--- src/rtl/spi_instr_prefetch_if.sv ---
// Core-side and SPI-side signals of the instruction prefetcher, plus FSM/FIFO debug taps.
// Handshake: instr is meaningful only while instr_valid=1; instr_ack in a cycle with
// instr_valid=1 consumes the word at the clock edge, instr_ack with instr_valid=0 is ignored.
interface spi_instr_prefetch_if #(
    parameter int DEPTH = 4
);
    localparam int CW = $clog2(DEPTH) + 1;

    logic [15:0]   pc_addr;
    logic          instr_ack;
    logic [15:0]   instr;
    logic          instr_valid;
    logic          spi_cs;
    logic          spi_sck;
    logic          spi_mosi;
    logic          spi_miso;
    logic [2:0]    dbg_state;
    logic [CW-1:0] dbg_count;

    modport slave (
        input  pc_addr, instr_ack, spi_miso,
        output instr, instr_valid, spi_cs, spi_sck, spi_mosi, dbg_state, dbg_count
    );

    modport master (
        output pc_addr, instr_ack, spi_miso,
        input  instr, instr_valid, spi_cs, spi_sck, spi_mosi, dbg_state, dbg_count
    );
endinterface

--- src/rtl/spi_instr_prefetch.sv ---
// Sequential-burst SPI SRAM instruction prefetcher: streams tagged 16-bit words into a small
// FIFO, presents the word matching pc_addr, and restarts the burst when the PC branches away.
module spi_instr_prefetch #(
    parameter int DEPTH   = 4,
    parameter int CS_IDLE = 2
) (
    input  logic clk,
    input  logic rst,
    spi_instr_prefetch_if.slave bus
);
    localparam int AW = $clog2(DEPTH);
    localparam int CW = AW + 1;
    localparam int IW = $clog2(CS_IDLE) + 1;

    typedef enum logic [2:0] {
        S_IDLE  = 3'd0,
        S_CMD   = 3'd1,
        S_ADDR  = 3'd2,
        S_DATA  = 3'd3,
        S_PAUSE = 3'd4
    } state_t;

    state_t        state, state_n;
    logic [IW-1:0] idle_cnt;
    logic [3:0]    bit_cnt;
    logic          sck, cs, mosi;
    logic [15:0]   fetch_ptr;
    logic [15:0]   tx_sr;
    logic [14:0]   rx_sr;
    logic [15:0]   tag_mem  [DEPTH];
    logic [15:0]   data_mem [DEPTH];
    logic [AW-1:0] rd_ptr, wr_ptr;
    logic [CW-1:0] count, count_n;
    logic          empty, full, hit, pop, push, flush, start, fall, phase_end;

    assign empty = (count == '0);
    assign full  = (count == CW'(DEPTH));
    assign hit   = !empty && (tag_mem[rd_ptr] == bus.pc_addr);
    assign pop   = bus.instr_ack && hit;
    // With the FIFO empty, fetch_ptr is the tag of the word currently being shifted in.
    assign flush = (!empty && !hit) ||
                   (empty && (state != S_IDLE) && (fetch_ptr != bus.pc_addr));
    assign fall  = sck;

    always_comb begin
        state_n   = state;
        start     = 1'b0;
        phase_end = 1'b0;
        push      = 1'b0;
        case (state)
            S_IDLE:  if (idle_cnt == IW'(CS_IDLE - 1)) begin
                         start   = 1'b1;
                         state_n = S_CMD;
                     end
            S_CMD:   if (fall && bit_cnt == 4'd7) begin
                         phase_end = 1'b1;
                         state_n   = S_ADDR;
                     end
            S_ADDR:  if (fall && bit_cnt == 4'd15) begin
                         phase_end = 1'b1;
                         state_n   = S_DATA;
                     end
            S_DATA:  if (fall && bit_cnt == 4'd15) begin
                         phase_end = 1'b1;
                         push      = !flush;
                     end
            S_PAUSE: if (!full) state_n = S_DATA;
            default: state_n = S_IDLE;
        endcase
        count_n = count + CW'(push) - CW'(pop);
        if (state == S_DATA && push && count_n == CW'(DEPTH)) state_n = S_PAUSE;
        if (flush) state_n = S_IDLE;
    end

    always_ff @(posedge clk or posedge rst) begin
        if (rst) state <= S_IDLE;
        else     state <= state_n;
    end

    always_ff @(posedge clk or posedge rst) begin
        if (rst) begin
            cs        <= 1'b1;
            sck       <= 1'b0;
            mosi      <= 1'b0;
            idle_cnt  <= '0;
            bit_cnt   <= 4'd0;
            fetch_ptr <= 16'h0000;
            tx_sr     <= 16'h0000;
            rx_sr     <= 15'h0000;
        end else if (flush) begin
            cs       <= 1'b1;
            sck      <= 1'b0;
            mosi     <= 1'b0;
            idle_cnt <= '0;
            bit_cnt  <= 4'd0;
        end else begin
            if (state == S_IDLE) idle_cnt <= start ? '0 : idle_cnt + 1'b1;
            if (start) begin
                // First command bit (0) goes out with CS; remaining bits of 0x03 queue behind it.
                cs        <= 1'b0;
                mosi      <= 1'b0;
                tx_sr     <= {7'b000_0011, 9'b0};
                fetch_ptr <= bus.pc_addr;
                bit_cnt   <= 4'd0;
            end
            if (state inside {S_CMD, S_ADDR, S_DATA}) begin
                sck <= ~sck;
                if (fall) begin
                    bit_cnt <= (state == S_CMD && phase_end) ? 4'd0 : bit_cnt + 4'd1;
                    rx_sr   <= {rx_sr[13:0], bus.spi_miso};
                    if (state == S_CMD && phase_end) begin
                        mosi  <= fetch_ptr[14];
                        tx_sr <= {fetch_ptr[13:0], 2'b00};
                    end else if (state == S_ADDR && phase_end) begin
                        mosi <= 1'b0;
                    end else begin
                        mosi  <= tx_sr[15];
                        tx_sr <= {tx_sr[14:0], 1'b0};
                    end
                    if (push) fetch_ptr <= fetch_ptr + 16'd1;
                end
            end
        end
    end

    always_ff @(posedge clk or posedge rst) begin
        if (rst) begin
            rd_ptr <= '0;
            wr_ptr <= '0;
            count  <= '0;
            for (int i = 0; i < DEPTH; i++) begin
                tag_mem[i]  <= 16'h0000;
                data_mem[i] <= 16'h0000;
            end
        end else if (flush) begin
            rd_ptr <= '0;
            wr_ptr <= '0;
            count  <= '0;
        end else begin
            if (push) begin
                tag_mem[wr_ptr]  <= fetch_ptr;
                data_mem[wr_ptr] <= {rx_sr, bus.spi_miso};
                wr_ptr           <= wr_ptr + 1'b1;
            end
            if (pop) rd_ptr <= rd_ptr + 1'b1;
            count <= count_n;
        end
    end

    assign bus.spi_cs      = cs;
    assign bus.spi_sck     = sck;
    assign bus.spi_mosi    = mosi;
    assign bus.instr       = data_mem[rd_ptr];
    assign bus.instr_valid = hit;
    assign bus.dbg_state   = state;
    assign bus.dbg_count   = count;
endmodule

--- src/flat_wrapper.sv ---
// flat-port wrapper written by rule: the top's interface ports become plain ports
module spi_instr_prefetch_flat 
#(
    parameter int DEPTH   = 4,
    parameter int CS_IDLE = 2
)
  (clk, rst, bus_pc_addr, bus_instr_ack, bus_spi_miso, bus_instr, bus_instr_valid, bus_spi_cs, bus_spi_sck, bus_spi_mosi, bus_dbg_state, bus_dbg_count);
  spi_instr_prefetch_if #(.DEPTH(DEPTH)) bus_i ();
  input  logic clk;
  input  logic rst;
  input wire logic [$bits(bus_i.pc_addr)-1:0] bus_pc_addr;
  input wire logic [$bits(bus_i.instr_ack)-1:0] bus_instr_ack;
  input wire logic [$bits(bus_i.spi_miso)-1:0] bus_spi_miso;
  output wire logic [$bits(bus_i.instr)-1:0] bus_instr;
  output wire logic [$bits(bus_i.instr_valid)-1:0] bus_instr_valid;
  output wire logic [$bits(bus_i.spi_cs)-1:0] bus_spi_cs;
  output wire logic [$bits(bus_i.spi_sck)-1:0] bus_spi_sck;
  output wire logic [$bits(bus_i.spi_mosi)-1:0] bus_spi_mosi;
  output wire logic [$bits(bus_i.dbg_state)-1:0] bus_dbg_state;
  output wire logic [$bits(bus_i.dbg_count)-1:0] bus_dbg_count;
  assign bus_i.pc_addr = bus_pc_addr;
  assign bus_i.instr_ack = bus_instr_ack;
  assign bus_i.spi_miso = bus_spi_miso;
  assign bus_instr = bus_i.instr;
  assign bus_instr_valid = bus_i.instr_valid;
  assign bus_spi_cs = bus_i.spi_cs;
  assign bus_spi_sck = bus_i.spi_sck;
  assign bus_spi_mosi = bus_i.spi_mosi;
  assign bus_dbg_state = bus_i.dbg_state;
  assign bus_dbg_count = bus_i.dbg_count;
  spi_instr_prefetch #(.DEPTH(DEPTH), .CS_IDLE(CS_IDLE)) u_core (.clk(clk), .rst(rst), .bus(bus_i));
endmodule
--- config.mk ---
export PLATFORM = ihp-sg13g2
export DESIGN_NAME = spi_instr_prefetch_flat
export DESIGN_NICKNAME = d
export VERILOG_FILES = /design/src/rtl/spi_instr_prefetch_if.sv /design/src/rtl/spi_instr_prefetch.sv /design/src/flat_wrapper.sv
export SDC_FILE = /design/constraint.sdc
export NUM_CORES = 1
export LEC_CHECK = 0
export BUFFER_PORTS_ARGS = -buffer_cell sg13g2_buf_2
export CORE_MARGIN = 22
export CORE_UTILIZATION = 35
export CTS_CLUSTER_DIAMETER = 100
export DETAILED_ROUTE_END_ITERATION = 10
export PLACE_DENSITY_LB_ADDON = 0.12
export SLEW_MARGIN = 0
export SYNTH_ARGS = -nofsm -noshare
export SYNTH_HDL_FRONTEND = slang
export SYNTH_SLANG_ARGS = --single-unit
export TNS_END_PERCENT = 30
--- constraint.sdc ---
create_clock -name clk -period 3.76 [get_ports clk]
set_input_delay 0 -clock clk [delete_from_list [all_inputs] [get_ports clk]]
set_output_delay 0 -clock clk [all_outputs]
set_load 0.05 [all_outputs]
Word level (Yosys, flattened, before mapping)
Cells that the tools add are included.
Widths: inputs -> output; s select.

operators by class
  shift-type cells = 0
  $lt $le $gt $ge = 3
  multiplexer cells = 56
  multipliers = 0
  eq/ne operators = 16
  div/mod/pow operators = 0
  $add $sub $neg = 7
  reductions and logical operators = 29
  bitwise gates (word level) = 4

operators by type and width
  operator               number
  $mux 16                14
  $bwmux 64              2
  $bmux 16 s2            2
  $demux 16 s2           1
  $mux 3                 7
  $mux 4                 5
  $add 16x1->16 const B  1
  $eq 16x16->1           1
  $mux 1                 16
  $ne 16x16->1           1
  $pmux 3 s5             1
  $mux 2                 7
  $logic_and 1x1->1      12
  $ne 4x1->1 const B     3
  $reduce_bool 2->1      5
  $eq 3x3->1 const B     3
  $add 2x1->2 const B    3
  $eq 3x2->1 const B     2
  $ge 3x3->1 const B     2
  $logic_not 3->1        2
  $not 2->3              2
  $reduce_bool 3->1      2
  $reduce_and 5->1       1
  $add 4x1->4 const B    1
  16 further kinds       19

storage, ports and cells
  bits in registers = 194
  bits in read-only memories = 0
  memory bits (writable) = 0
  logic and storage cells = 135
  latch bits = 0
  memories kept = 0
  input port bits = 20

Logic depth before layout (Yosys ltp)
Gate-level depths: netlist (run 1).

  depth after elaboration = 18
  depth in mapped cells = 13
  mapped depth without buffers = 7

Least setup slack after synthesis (run 1)
Ideal clock, no wire load.

  kind = register -> register
  start point = register u_core.count[0] (netlist: u_core.bus.dbg_count[0])
  end point = register u_core.tag_mem[56] (netlist name)
  clock period less this slack = 1.895 ns
  setup time = 0.122 ns
  buffers on the path = 3
  stages on the path, launching flop included = 11
  arrival = 1.772 ns
  required time = 3.638 ns
  slack = 1.865 ns
  cells stage by stage = dfrbpq_1 -> buf_1 -> nor3_1 -> a221oi_1 -> nand3_1 -> nor4_1 -> buf_2 -> a21oi_2 -> nor4_2 -> buf_8 -> mux2_1

between the ends
  longest elaborated chain between the ends = 10
  elaborated cells on any way between the ends = 13

ends and longest elaborated chain
  what                            RTL line                                            RTL
  start: declaration              spi_instr_prefetch.sv:33                            logic [CW-1:0] count, count_n;
  start signal: assignment        spi_instr_prefetch.sv:146                           count <= count_n;
  $logic_not 3->1 (*)             spi_instr_prefetch.sv:36                            assign empty = (count == '0);
  $logic_not 1->1                 spi_instr_prefetch.sv:38, spi_instr_prefetch.sv:41
  $logic_and 1x1->1               spi_instr_prefetch.sv:38                            assign hit = !empty && (tag_mem[rd_ptr] == bus.pc_addr);
  $logic_not 1->1                 spi_instr_prefetch.sv:41                            assign flush = (!empty && !hit) ||
  $logic_and 1x1->1               spi_instr_prefetch.sv:41
  $logic_or 1x1->1 (*)            spi_instr_prefetch.sv:41
  $logic_not 1->1                 spi_instr_prefetch.sv:65                            push = !flush;
  $mux 1                          spi_instr_prefetch.sv:63                            S_DATA: if (fall && bit_cnt == 4'd15) begin
  $mux 1                          spi_instr_prefetch.sv:50                            case (state)
  $reduce_and 2->1 (no line) (*)  --
  end signal: indexed assignment  spi_instr_prefetch.sv:141                           tag_mem[wr_ptr] <= fetch_ptr;
  end: declaration                spi_instr_prefetch.sv:30                            logic [15:0] tag_mem [DEPTH];

Mark *: on every way between the ends. The rest lies on a longest branch, timed or not.
A chain may end at the register's enable or synchronous reset.

Final worst setup path (run 1)
  start point = register u_core.rd_ptr[1]
  end point = register u_core.data_mem[13] (netlist name)

between the ends
  longest elaborated chain between the ends = 13
  elaborated cells on any way between the ends = 14

ends and longest elaborated chain
  what                                            RTL line                   RTL
  start: declaration                              spi_instr_prefetch.sv:32   logic [AW-1:0] rd_ptr, wr_ptr;
  start signal: assignment                        spi_instr_prefetch.sv:145  if (pop) rd_ptr <= rd_ptr + 1'b1;
  $not 2->3 (implied by the code) (*)             spi_instr_prefetch.sv:38
  $bmux 16 s2 (*)                                 spi_instr_prefetch.sv:38
  $mux 16 (implied by the code) (*) (2 in a row)  spi_instr_prefetch.sv:38
  $eq 16x16->1 (*)                                spi_instr_prefetch.sv:38
  $logic_and 1x1->1 (*)                           spi_instr_prefetch.sv:38
  $logic_not 1->1 (*)                             spi_instr_prefetch.sv:41
  $logic_and 1x1->1 (*)                           spi_instr_prefetch.sv:41
  $logic_or 1x1->1 (*)                            spi_instr_prefetch.sv:41
  $logic_not 1->1                                 spi_instr_prefetch.sv:65
  $mux 1                                          spi_instr_prefetch.sv:63
  $mux 1                                          spi_instr_prefetch.sv:50
  $reduce_and 2->1 (no line) (*)                  --
  end signal: indexed assignment                  spi_instr_prefetch.sv:142  data_mem[wr_ptr] <= {rx_sr, bus.spi_miso};
  end: declaration                                spi_instr_prefetch.sv:31   logic [15:0] data_mem [DEPTH];

Mark *: on every way between the ends. The rest lies on a longest branch, timed or not. The select of a mux whose other input is x is not followed.

==> results of run 1 <==
-- layer usage --
metal / vias to the layer above / share of wire [%]
Metal2: 3098 / 51
Metal1: 3257 / -
Metal5: - / 0
Metal4: 0 / 1.6
Metal3: 92 / 47
-- repair_timing --
action / 4_1_cts / 5_1_grt
endpoints found under the hold margin: 26 / 0
hold buffers: 18 / 0
setup buffers: 0 / 0
resized for setup: 0 / 0
-- area by class of cell --
type	count	area, um2
Fill cell	2878	29100
Sequential cell	194	9500
Multi-Input combinational cell	482	7050
Clock buffer	49	1500
Timing Repair Buffer	163	1480
Inverter	33	180
Clock inverter	2	10.9
-- flip-flops by register name, indices dropped and copies added, names as in the netlist --
signal and flops:
u_core.rx_sr 15, u_core.bus.dbg_count 3, u_core.rd_ptr 2, u_core.bus.dbg_state 3, u_core.wr_ptr 2, u_core.bus.spi_mosi 1
u_core.fetch_ptr 16, u_core.tx_sr 16, u_core.bit_cnt 4, u_core.bus.spi_sck 1, u_core.bus.spi_cs 1, u_core.tag_mem 64
u_core.data_mem 64, u_core.idle_cnt 2
-- layout by cell type, fill, tap and decap left out --
master and instances:
buf_8 33, buf_1 89, dfrbpq_1 194, mux2_1 158
nor4_2 2, nand2b_1 6, nand2_1 26, nor3_2 1
nor2b_1 4, and2_1 5, a21oi_1 43, buf_2 51
xnor2_1 18, a21oi_2 1, nor3_1 11, nor2_2 2
inv_1 35, or3_1 3, and3_1 7, nand4_1 15
dlygate4sd3_1 18, nor4_1 5, a221oi_1 11, nand3b_1 1
buf_16 16, nor2_1 39, nand3_1 11, xor2_1 19
o21ai_1 38, a22oi_1 12, a21o_1 8, mux4_1 32
buf_4 5, or2_1 4
-- worst max path at each step --
stage                                             from                               to  slack (ns)
final                     u_core.rd_ptr[1]$_DFFE_PP0P_  u_core.data_mem[13]$_DFFE_PP0P_        0.69
after global routing      u_core.rd_ptr[1]$_DFFE_PP0P_   u_core.data_mem[7]$_DFFE_PP0P_        0.39
after CTS                 u_core.rd_ptr[0]$_DFFE_PP0P_  u_core.data_mem[14]$_DFFE_PP0P_        0.65
after detailed placement  u_core.rd_ptr[1]$_DFFE_PP0P_  u_core.data_mem[14]$_DFFE_PP0P_        0.67
after global placement    u_core.rd_ptr[1]$_DFFE_PP0P_   u_core.tag_mem[56]$_DFFE_PP0P_        0.72
after floorplan                                    rst      u_core.bit_cnt[0]$_DFF_PP0_        0.26
-- stage by stage --
stage / area, um2 / setup slack [ns] / std cells
4_1_cts: 19700 / 0.652 / 923
6_report: 19700 / 0.688 / 923
2_1_floorplan: 17400 / 0.262 / 777
3_3_place_gp: 17900 / 0.725 / 854
5_1_grt: 19700 / 0.395 / 923
3_5_place_dp: 17900 / 0.670 / 854
-- kinds of logic after synthesis --
group,after synthesis,synth area share (%)
buffers and inverters,101,5.02
and+or+nand+nor,142,7.36
AOI/OAI and AO/OA,113,6.55
DFF,194,54.5
muxes,190,23.4
xor gates and xnor gates,37,3.08
-- report_power, final --
| part | total (mW) | switching [mW] | internal, mW |
|---|---|---|---|
| combinational | 0.857 | 0.542 | 0.316 |
| sequential | 3.18 | 0.120 | 3.06 |
| clock | 1.90 | 0.638 | 1.26 |
-- worst min-delay path, delay by kind of cell --
kind	cells	cell delay [ns]
buffers and inverters	2	0.18
AOI/OAI and AO/OA	2	0.13
and+or+nand+nor	1	0.10
==> results.md, run 1 <==
* Arrival @ worst endpoint at approximately 3.3 ns
* Nets at around 940
* Pin slew with the least headroom to its limit at 0.737 ns
* DRT Pass-1 Iters at 5
* DR vias at approximately 6400
* Maximum vdd drop at between 5 and 6 mV
* Crit-path cells: buf_2, buf_1, mux4_1, xnor2_1, nand4_1, nor2_2, a21o_1, nand4_1, buf_2, mux2_1
* Sequential element share of the synthesized area at 54.5%
* Post-route ant nets at 0
* CTS Buffer Depth at 3
* Hold EP: u_core.fetch_ptr[10]$_DFFE_PP0N_
* Max-cap viol count at 0
* Wire length on Metal2 at ~17 mm
* Top-count cell post-synth: dfrbpq_1
* Antenna violations before repair at 0
* Startpoint Class: flop
* Hold Fails Final Rpt at 0
* Top cells by area, synth: dfrbpq_1, mux2_1, mux4_1
* Core area at a little under 0.05 mm2
* Clock latency on the worst-skew pair at about 0.37 ns
* Placer Congestion at a little under 0.5
* Top cells by count, synth: dfrbpq_1, mux2_1, buf_1
* Critical path's largest stage delay at 0.65 ns
* Post-Syn Area at approximately 0.017 mm2
* Max-fanout violation count at 1
* First-pass GRT wire length at between 50 and 60 mm
* Initial Util at a little over a third
* Avg Inst Size Synth at 22.4 um2
* Metal4 wire len at between 500 and 600 um
* CTS tree: done
* Total negative setup slack at 0 ns
* Leakage at 1950 nW
* Metal3 routed WL at approximately 16 mm
* Metal2 usage at between 10 and 15%
* Overall global routing resource usage at under 10%
* Global-route track usage on Metal3 at 10.5%
* Hold WS at approximately 0.080 ns
* Yosys cell types at 32
* Tapcell count at 0
* Clk slew on worst S/H paths at roughly 0.030 ns
* Ant diodes at 0
* Length in cells of the worst reg-to-reg path at 10
* Critical path class: flop to flop
* Flip-flop and latch count after synthesis at about 190
* Achievable Freq at roughly 330 MHz
* Primary FF master, synth: dfrbpq_1
* Layout cell share with drive strength beyond 1 at roughly 12%
* FP Rows at 58
* Max Slew Vio Count at 0
* DR DRC count at 0
* Die Y at between 200 and 300 um
* Total power at around 5.9 mW
* Period minus WS final at 3.07 ns
* Largest area contributor in the netlist: dfrbpq_1
* CTS Root Cell: buf_8
* RR Endpoint: u_core.data_mem[13]$_DFFE_PP0P_
* Routed wire length at 33.1 mm
* CP top delay family: simple AND/OR/NAND/NOR gates
* Buf/Inv on CP at 3
* Largest net degree at the start of global routing at 17
* Vias in the first global route at 7087
* Clock skew at about 0.0071 ns
* Clock Sink Count at 194
* Worst Path Required at around 4 ns
* Hold path startpoint: bus_pc_addr[10]
* Grt Metal4 use at less than 1%
* Num CTS Buffers at between 40 and 50
* P&R area growth vs syn at 13.2%
* I/O pin cnt at 46
* FF-to-FF Start: u_core.rd_ptr[1]$_DFFE_PP0P_
* Grt peak-use layer: Metal2
* Relative slew slack at between 70% and 80%
* Pwr dens at between 300 and 400 mW/mm2
* Status: finished with violations
* Port Buffer Count at 45
* Gr ovfl total at 0
* Routed len/inst at between 30 and 40 um
* Worst hold path type: primary input to flop
* YS warnings at 1
* DR vias/cell at around 7
* Top cell type's share of synthesized area at approximately 55%
* Die X at 267 um
* H-tree depth at 5
* Die ar. at 0.0714 mm2
* RSZ-0062 raised after global routing: no
* Synthesized instance count at 777
* Mapped Nets at 797
* Reg-to-reg setup timing slack at between 0.6 and 0.7 ns
* Worst setup EP type: flop
* Max FO, Critical Path at 8
* Setup-failing EPs final at 0
* Dpl hpwl at roughly 25 mm
* Final Cycle Share at between 80% and 90%
* Final Core Density at between 40% and 50%
* Slowest CP cell: nand4_1
* Starting DRT DRC Count at 231
* Hold Crit Depth at 5
* Failing checks: fanout limit
* Worst path depth at 10
No activity file was read; power rests on OpenSTA's default activity.
==> run 2, diff against run 1 <==
Settings changed: ABC_AREA set to 1.
Clock period 3.76 ns to 3.1 ns, I/O delays scaled along.
==> run 2 against run 1 <==
Against the previous run: the flow still finishes with violations (fanout limit); setup slack worse by 0.19 ns; combinational power up 25%; clock skew up 0.0018 ns; first-iteration DRC count up 22%; clock-buffer cell count unchanged; global-route usage up 1.0 points; synthesized cell count up 52%; flip-flop and latch count unchanged; cell area up 3.3%; maximum frequency up 18%; wire length up 20%; largest power group unchanged.
==> results.md, run 2 <==
* Worst setup EP type: flop
* Flip-flop and latch count after synthesis at ~190
* Sequential element share of the synthesized area at a little over half
* Net Switching at about 1.7 mW
* Avg Inst Size Synth at 15.4 um2
* Worst hold path type: primary input to flop
* Tapcell count at 0
* Length in cells of the worst reg-to-reg path at 19
* Vias in the first global route at about 8900
* Dpl hpwl at between 30 and 40 mm
* FP Rows at 60
* Hold Crit Depth at 8
* Arrival @ worst endpoint at roughly 2.9 ns
* Total negative setup slack at 0 ns
* Num CTS Buffers at 49
* Period minus WS final at between 2 and 3 ns
* Failing checks: fanout limit
* Routed len/inst at just under 30 um
* Clk slew on worst S/H paths at 0.03 ns
* Achievable Freq at roughly 380 MHz
* Top cells by count, synth: nand2_1, dfrbpq_1, a21oi_1
* Overall global routing resource usage at between 7 and 8%
* Pwr dens at 355 mW/mm2
* Max FO, Critical Path at 8
* Clock latency on the worst-skew pair at 0.38 ns
* Antenna violations before repair at 0
* Critical path class: flop to flop
* Relative slew slack at 86.7%
* I/O pin cnt at 46
* Final Cycle Share at approximately 84%
* Leakage at a little over 2000 nW
* DR vias at 8465
* Routed wire length at between 30 and 40 mm
* Die X at about 270 um
* Layout cell share with drive strength beyond 1 at 9.18%
* CTS Buffer Depth at 3
* Final Core Density at 39.4%
* Slowest CP cell: dfrbpq_1
* CTS Root Cell: buf_8
* Max-fanout violation count at 1
* Regs by FF count: u_core.data_mem x64, u_core.tag_mem x64
* Post-Syn Area at roughly 0.018 mm2
* Post-route ant nets at 0
* Internal power at between 5 and 6 mW
* RSZ-0062 raised after global routing: no
* P&R area growth vs syn at 11.7%
* Die ar. at between 0.07 and 0.08 mm2
* Flop pwr share at between 50 and 60%
* Placer Congestion at just under 0.5
* Worst Path Required at between 3 and 4 ns
* Clock Power Share at about a third
* Die Y at ~270 um
* Commonest non-fill, non-tap cells in the layout: nand2_1, dfrbpq_1, a21oi_1, nor2_1, buf_1
* Mapped Nets at 1203
* CTS-repair resized insts at 0
* Ant diodes at 0
* Primary FF master, synth: dfrbpq_1
* Max Slew Vio Count at 0
* Most common cell after layout, fill and taps aside: nand2_1
* CTS tree: done
* DRT Pass-1 Iters at 5
* Clock skew at slightly below 0.009 ns
* Crit-path cells: buf_1, buf_1, a21oi_1, o21ai_1, nand2_1, nand2_1, nand2_1, nor2_1, nand2_1, nor2_1, nand2_2, nand2_2, nand2_2, inv_2, and3_1, buf_1, buf_1, nor2_1, a21oi_1
* Switching share of power at a little under a quarter
* Nets at approximately 1400
* Max-cap viol count at 0
* Critical path's largest stage delay at 0.36 ns
* Clock Sink Count at just under 200
* First-pass GRT wire length at about 61 mm
* Worst path depth at 19
* Core area at between 0.05 and 0.06 mm2
* Reg-to-reg setup timing slack at around 0.5 ns
* Hold Fails Final Rpt at 0
* Startpoint Class: flop
* Port Buffer Count at 45
* Buf/Inv on CP at 5
* Largest net degree at the start of global routing at 17
* Yosys cell types at 30
* Pin slew with the least headroom to its limit at roughly 0.33 ns
* YS warnings at 1
* Top cell type's share of synthesized area at a little over half
* H-tree depth at 5
* Top cells by area, synth: dfrbpq_1, nand2_1, a21oi_1
* Setup-failing EPs final at 0
* Gr ovfl total at 0
* Initial Util at about a third
* Status: finished with violations
* Comb pwr share at roughly 15%
* Maximum vdd drop at between 4 and 5 mV
* CP top delay family: buffers and inverters
* Largest area contributor in the netlist: dfrbpq_1
* Synthesized instance count at ~1200
* DR DRC count at 0
* DR vias/cell at about 6.3
* Top-count cell post-synth: nand2_1
* Starting DRT DRC Count at around 280
## run 2: cell count changes in the layout (fill, tap and decap cells not counted), moves of 10 or more
cell | before | now
buf_1 | 89 | 122
inv_1 | 35 | 96
a22oi_1 | 12 | 33
mux4_1 | 32 | 0
xor2_1 | 19 | 1
a21oi_1 | 43 | 150
nand3_1 | 11 | 53
xnor2_1 | 18 | 28
nand2_1 | 26 | 238
nand2_2 | 0 | 10
o21ai_1 | 38 | 82
nor2_1 | 39 | 146
mux2_1 | 158 | 1
## run 2: kinds of logic after synthesis
| logic type | synth area share, % |
|---|---|
| AO/OA/AOI/OAI | 15.2 |
| multiplexers | 0.0995 |
| XOR/XNOR | 2.31 |
| buffers and inverters | 8.81 |
| flip-flops | 52.1 |
| AND/OR/NAND/NOR | 21.5 |
## run 2: what timing repair did
action / 4_1_cts / 5_1_grt
hold endpoints to repair: 23 / 0
setup buffers: 0 / 0
hold buffers: 18 / 0
## run 2: power groups by stage
stage | sequential (mW) | clock, mW | combinational, mW
4_1_cts | 3.83 | 2.37 | 1.08
5_1_grt | 3.84 | 2.47 | 1.21
3_3_place_gp | 3.86 | 0 | 1.07
2_1_floorplan | 3.84 | 0 | 0.711
3_5_place_dp | 3.86 | 0 | 1.06
6_report | 3.83 | 2.34 | 1.07
## run 2: worst min-delay path: stages
cell,delay [ns]
buf_2,0.07
nor2b_1,0.07
nand2_1,0.04
nor2_1,0.04
nand2_1,0.04
nor2_2,0.05
a21oi_1,0.08
nor3_1,0.04
## run 2: routing by layer
| layer | GRT usage (%) | share of wire [%] | routed length (um) |
|---|---|---|---|
| Metal2 | 16.6 | 51 | 20200 |
| Metal3 | 12.6 | 49 | 19300 |
| Metal4 | 0 | 0.85 | 339 |
| Metal5 | 0 | 0 | 0 |
## run 2: stage by stage
stage | instances | area [um2] | hold WS (ns) | power (mW) | worst slack (ns)
floorplan | 1183 | 18200 | 0.128 | 4.55 | 1.22
global placement | 1282 | 18600 | 0.245 | 4.93 | 0.558
detailed placement | 1282 | 18600 | 0.244 | 4.92 | 0.489
CTS | 1351 | 20400 | 0.0678 | 7.28 | 0.476
global route | 1351 | 20400 | 0.110 | 7.53 | 0.181
finish | 1351 | 20400 | 0.0908 | 7.24 | 0.497
## run 2: final timing paths
path                                                        to                          from
max                             u_core.data_mem[5]$_DFFE_PP0P_  u_core.rd_ptr[0]$_DFFE_PP0P_
min                               u_core.rd_ptr[0]$_DFFE_PP0P_                 bus_instr_ack
max reg2reg                     u_core.data_mem[5]$_DFFE_PP0P_  u_core.rd_ptr[0]$_DFFE_PP0P_
min reg2reg                        u_core.tx_sr[0]$_DFFE_PP0N_   u_core.tx_sr[0]$_DFFE_PP0N_
max in group asynchronous       u_core.tag_mem[58]$_DFFE_PP0P_                           rst
min in group asynchronous  u_core.bus.dbg_state[2]$_DFFE_PP0P_                           rst
## run 2: layout make-up
cell class / instances / area (um2)
clock buffer: 49 / 1500
clock inverter: 2 / 10.9
fill: 3270 / 31300
inverter: 98 / 572
multi-input combinational: 816 / 7130
sequential: 194 / 9500
timing repair buffer: 192 / 1650
==> run 3, diff against run 2 <==
Clock period 3.1 ns to 2.5 ns, I/O delays scaled along.
==> run 3 against run 2 <==
Against the previous run: the flow still finishes with violations (fanout limit); via count is 0.27% lower; register-to-register slack worse by 0.27 ns; first-iteration DRC count grew 4.3%; power grew 24%; clock skew up 0.011 ns; setup slack worse by 0.27 ns; non-clock buffer count grew 12; worst hold slack got worse by 0.047 ns; clock power is 24% higher; core utilization rose by 0.40 points; largest power group unchanged.
==> results.md, run 3 (same netlist as run 2, synthesis figures left out) <==
* Hold EP: u_core.fetch_ptr[15]$_DFFE_PP0N_
* Metal4 wire len at 663 um
* Multi-input logic area at roughly 0.0071 mm2
* Hold Crit Depth at 5
* Placed Area at between 0.015 and 0.02 mm2
* DR vias/cell at 6.19
* Status: finished with violations
* Initial Util at between 30% and 40%
* Hold WS at 0.0437 ns
* Clk slew on worst S/H paths at 0.03 ns
* Comb pwr share at between 10% and 20%
* FF-to-FF Start: u_core.rd_ptr[0]$_DFFE_PP0P_
* P&R area growth vs syn at 12.8%
* Period minus WS final at ~2.3 ns
* Postcts setup bufs at 0
* Crit-path cells: buf_1, buf_1, nand2_1, nand3_1, nand2_1, a21oi_1, nand4_1, nor2_1, nand2_2, nand2_2, nand2_2, inv_2, nand3_1, buf_1, buf_1, o21ai_1
* Tapcell count at 0
* CP dominant cell by count: buf_1
* Pin slew with the least headroom to its limit at 0.344 ns
* Critical path class: flop to flop
* CTS tree: done
* Max-cap viol count at 0
* RR Endpoint: u_core.data_mem[21]$_DFFE_PP0P_
* Commonest non-fill, non-tap cells in the layout: nand2_1, dfrbpq_1, a21oi_1, nor2_1, buf_1
* DRT Pass-1 Iters at 4
* Critical path's largest stage delay at roughly 0.27 ns
* Startpoint Class: flop
* Setup-failing EPs final at 0
* FP Rows at 60
* Switching share of power at a little under a quarter
* Starting DRT DRC Count at a little under 300
* Worst setup EP type: flop
* Regs by FF count: u_core.data_mem x64, u_core.tag_mem x64
* Core area at ~0.052 mm2
* H-tree depth at 5
* Final Instance Area at a little over 0.02 mm2
* Post-route ant nets at 0
* Dpl hpwl at roughly 30 mm
* Nets at ~1400
* Reg-to-reg setup timing slack at 0.23 ns
* FF+latch area at between 0.009 and 0.01 mm2
* DR vias at approximately 8400
* Length in cells of the worst reg-to-reg path at 16
* Fillers at 3292
* Pwr dens at roughly 440 mW/mm2
* Max Slew Vio Count at 0
* Clock Power Share at about a third
* DR DRC count at 0
* RSZ-0062 raised after global routing: no
* Worst Path Required at 2.75 ns
* Clock Sink Count at between 150 and 200
* Ant diodes at 0
* Max FO, Critical Path at 8
* Die ar. at approximately 0.074 mm2
* Arrival @ worst endpoint at between 2 and 3 ns
* Failing checks: fanout limit
* Routed len/inst at about 29 um
* Hold path startpoint: bus_pc_addr[15]
* Overall global routing resource usage at about 7.1%
* Layout cell share with drive strength beyond 1 at between 10% and 20%
* Placer Congestion at between 0.4 and 0.5
* Num CTS Buffers at approximately 50
* Slowest CP cell: dfrbpq_2
* Achievable Freq at between 400 and 500 MHz
* Vias in the first global route at around 8900
* Gr ovfl total at 0
* Total negative setup slack at 0 ns
* Worst hold path type: primary input to flop
* Net Switching at just over 2 mW
* CTS Root Cell: buf_8
* Most common cell after layout, fill and taps aside: nand2_1
* Antenna violations before repair at 0
* Routed wire length at 39.4 mm
* Hold Fails Final Rpt at 0
* First-pass GRT wire length at 60.7 mm
* Internal power at about 7 mW
* Die Y at approximately 270 um
* Max-fanout violation count at 1
* Port Buffer Count at between 40 and 50
* Relative slew slack at a little under nine tenths
* Metal3 routed WL at 19.0 mm
* Leakage at slightly above 2000 nW
* Die X at around 270 um
* Wire length on Metal2 at 19.8 mm
* I/O pin cnt at 46
* Maximum vdd drop at between 30 and 40 mV
* Largest net degree at the start of global routing at 17
* Flop pwr share at 52.9%
* Final Cycle Share at around 90%
* Clock skew at ~0.020 ns
* Clock latency on the worst-skew pair at between 0.3 and 0.4 ns
* CTS Buffer Depth at 3
## run 3: cell types whose count changed in the layout (fill, tap and decap cells not counted)
cell and delta:
buf_1 -5, buf_2 +10, buf_4 +3, buf_8 +6, dfrbpq_1 -1, dfrbpq_2 +1, dlygate4sd3_1 -2
## run 3: timing repair
action                     in CTS  in global routing
hold buffers                   16                  0
setup endpoints to repair       0                128
resized for setup               0                  5
hold endpoints to repair       20                  0
## run 3: worst max-delay path by stage
stage | start | cells past startpoint | to
after floorplan | rst | 1 | u_core.bit_cnt[0]$_DFF_PP0_
after global placement | u_core.rd_ptr[0]$_DFFE_PP0P_ | 18 | u_core.data_mem[21]$_DFFE_PP0P_
after detailed placement | u_core.rd_ptr[0]$_DFFE_PP0P_ | 17 | u_core.data_mem[21]$_DFFE_PP0P_
after CTS | u_core.rd_ptr[0]$_DFFE_PP0P_ | 17 | u_core.data_mem[21]$_DFFE_PP0P_
after global routing | u_core.rd_ptr[0]$_DFFE_PP0P_ | 19 | u_core.tag_mem[34]$_DFFE_PP0P_
final | u_core.rd_ptr[0]$_DFFE_PP0P_ | 16 | u_core.data_mem[21]$_DFFE_PP0P_
## run 3: layout make-up
class	instances	area share [%]
multi-input combinational	816	34.6
sequential	194	46.2
timing repair buffer	204	9.03
inverter	98	2.78
clock buffer	49	7.31
clock inverter	2	0.0529
## run 3: stage by stage
stage	total power [mW]	instances	worst slack (ns)	utilization, %
5_1_grt	9.33	1363	0.00274	39.8
6_report	8.97	1363	0.227	39.8
3_5_place_dp	6.11	1296	0.0694	36.3
3_3_place_gp	6.11	1296	0.143	36.3
4_1_cts	9.03	1363	0.0635	39.8
2_1_floorplan	5.64	1183	0.621	-
## run 3: power by group through the flow
stage          Combinational (mW)  Sequential [mW]  Clock (mW)
3_3_place_gp                 1.33             4.79           0
5_1_grt                      1.49             4.77        3.07
2_1_floorplan               0.882             4.76           0
3_5_place_dp                 1.32             4.79           0
6_report                     1.33             4.75        2.89
4_1_cts                      1.34             4.75        2.94
## run 3: per-layer routing
metal	vias up	track usage, %	part of all wire, %
Metal5	-	0	0
Metal4	0	0	1.7
Metal3	90	12.5	48
Metal2	3927	16.4	50
Metal1	4425	-	-
## run 3: worst max-delay path, delay by kind of cell, from the launching register on
family                 cells  cell delay [ns]
AO/OA/AOI/OAI              2             0.22
AND/OR/NAND/NOR            9             0.83
buffers and inverters      5             0.82
flip-flops                 1             0.27
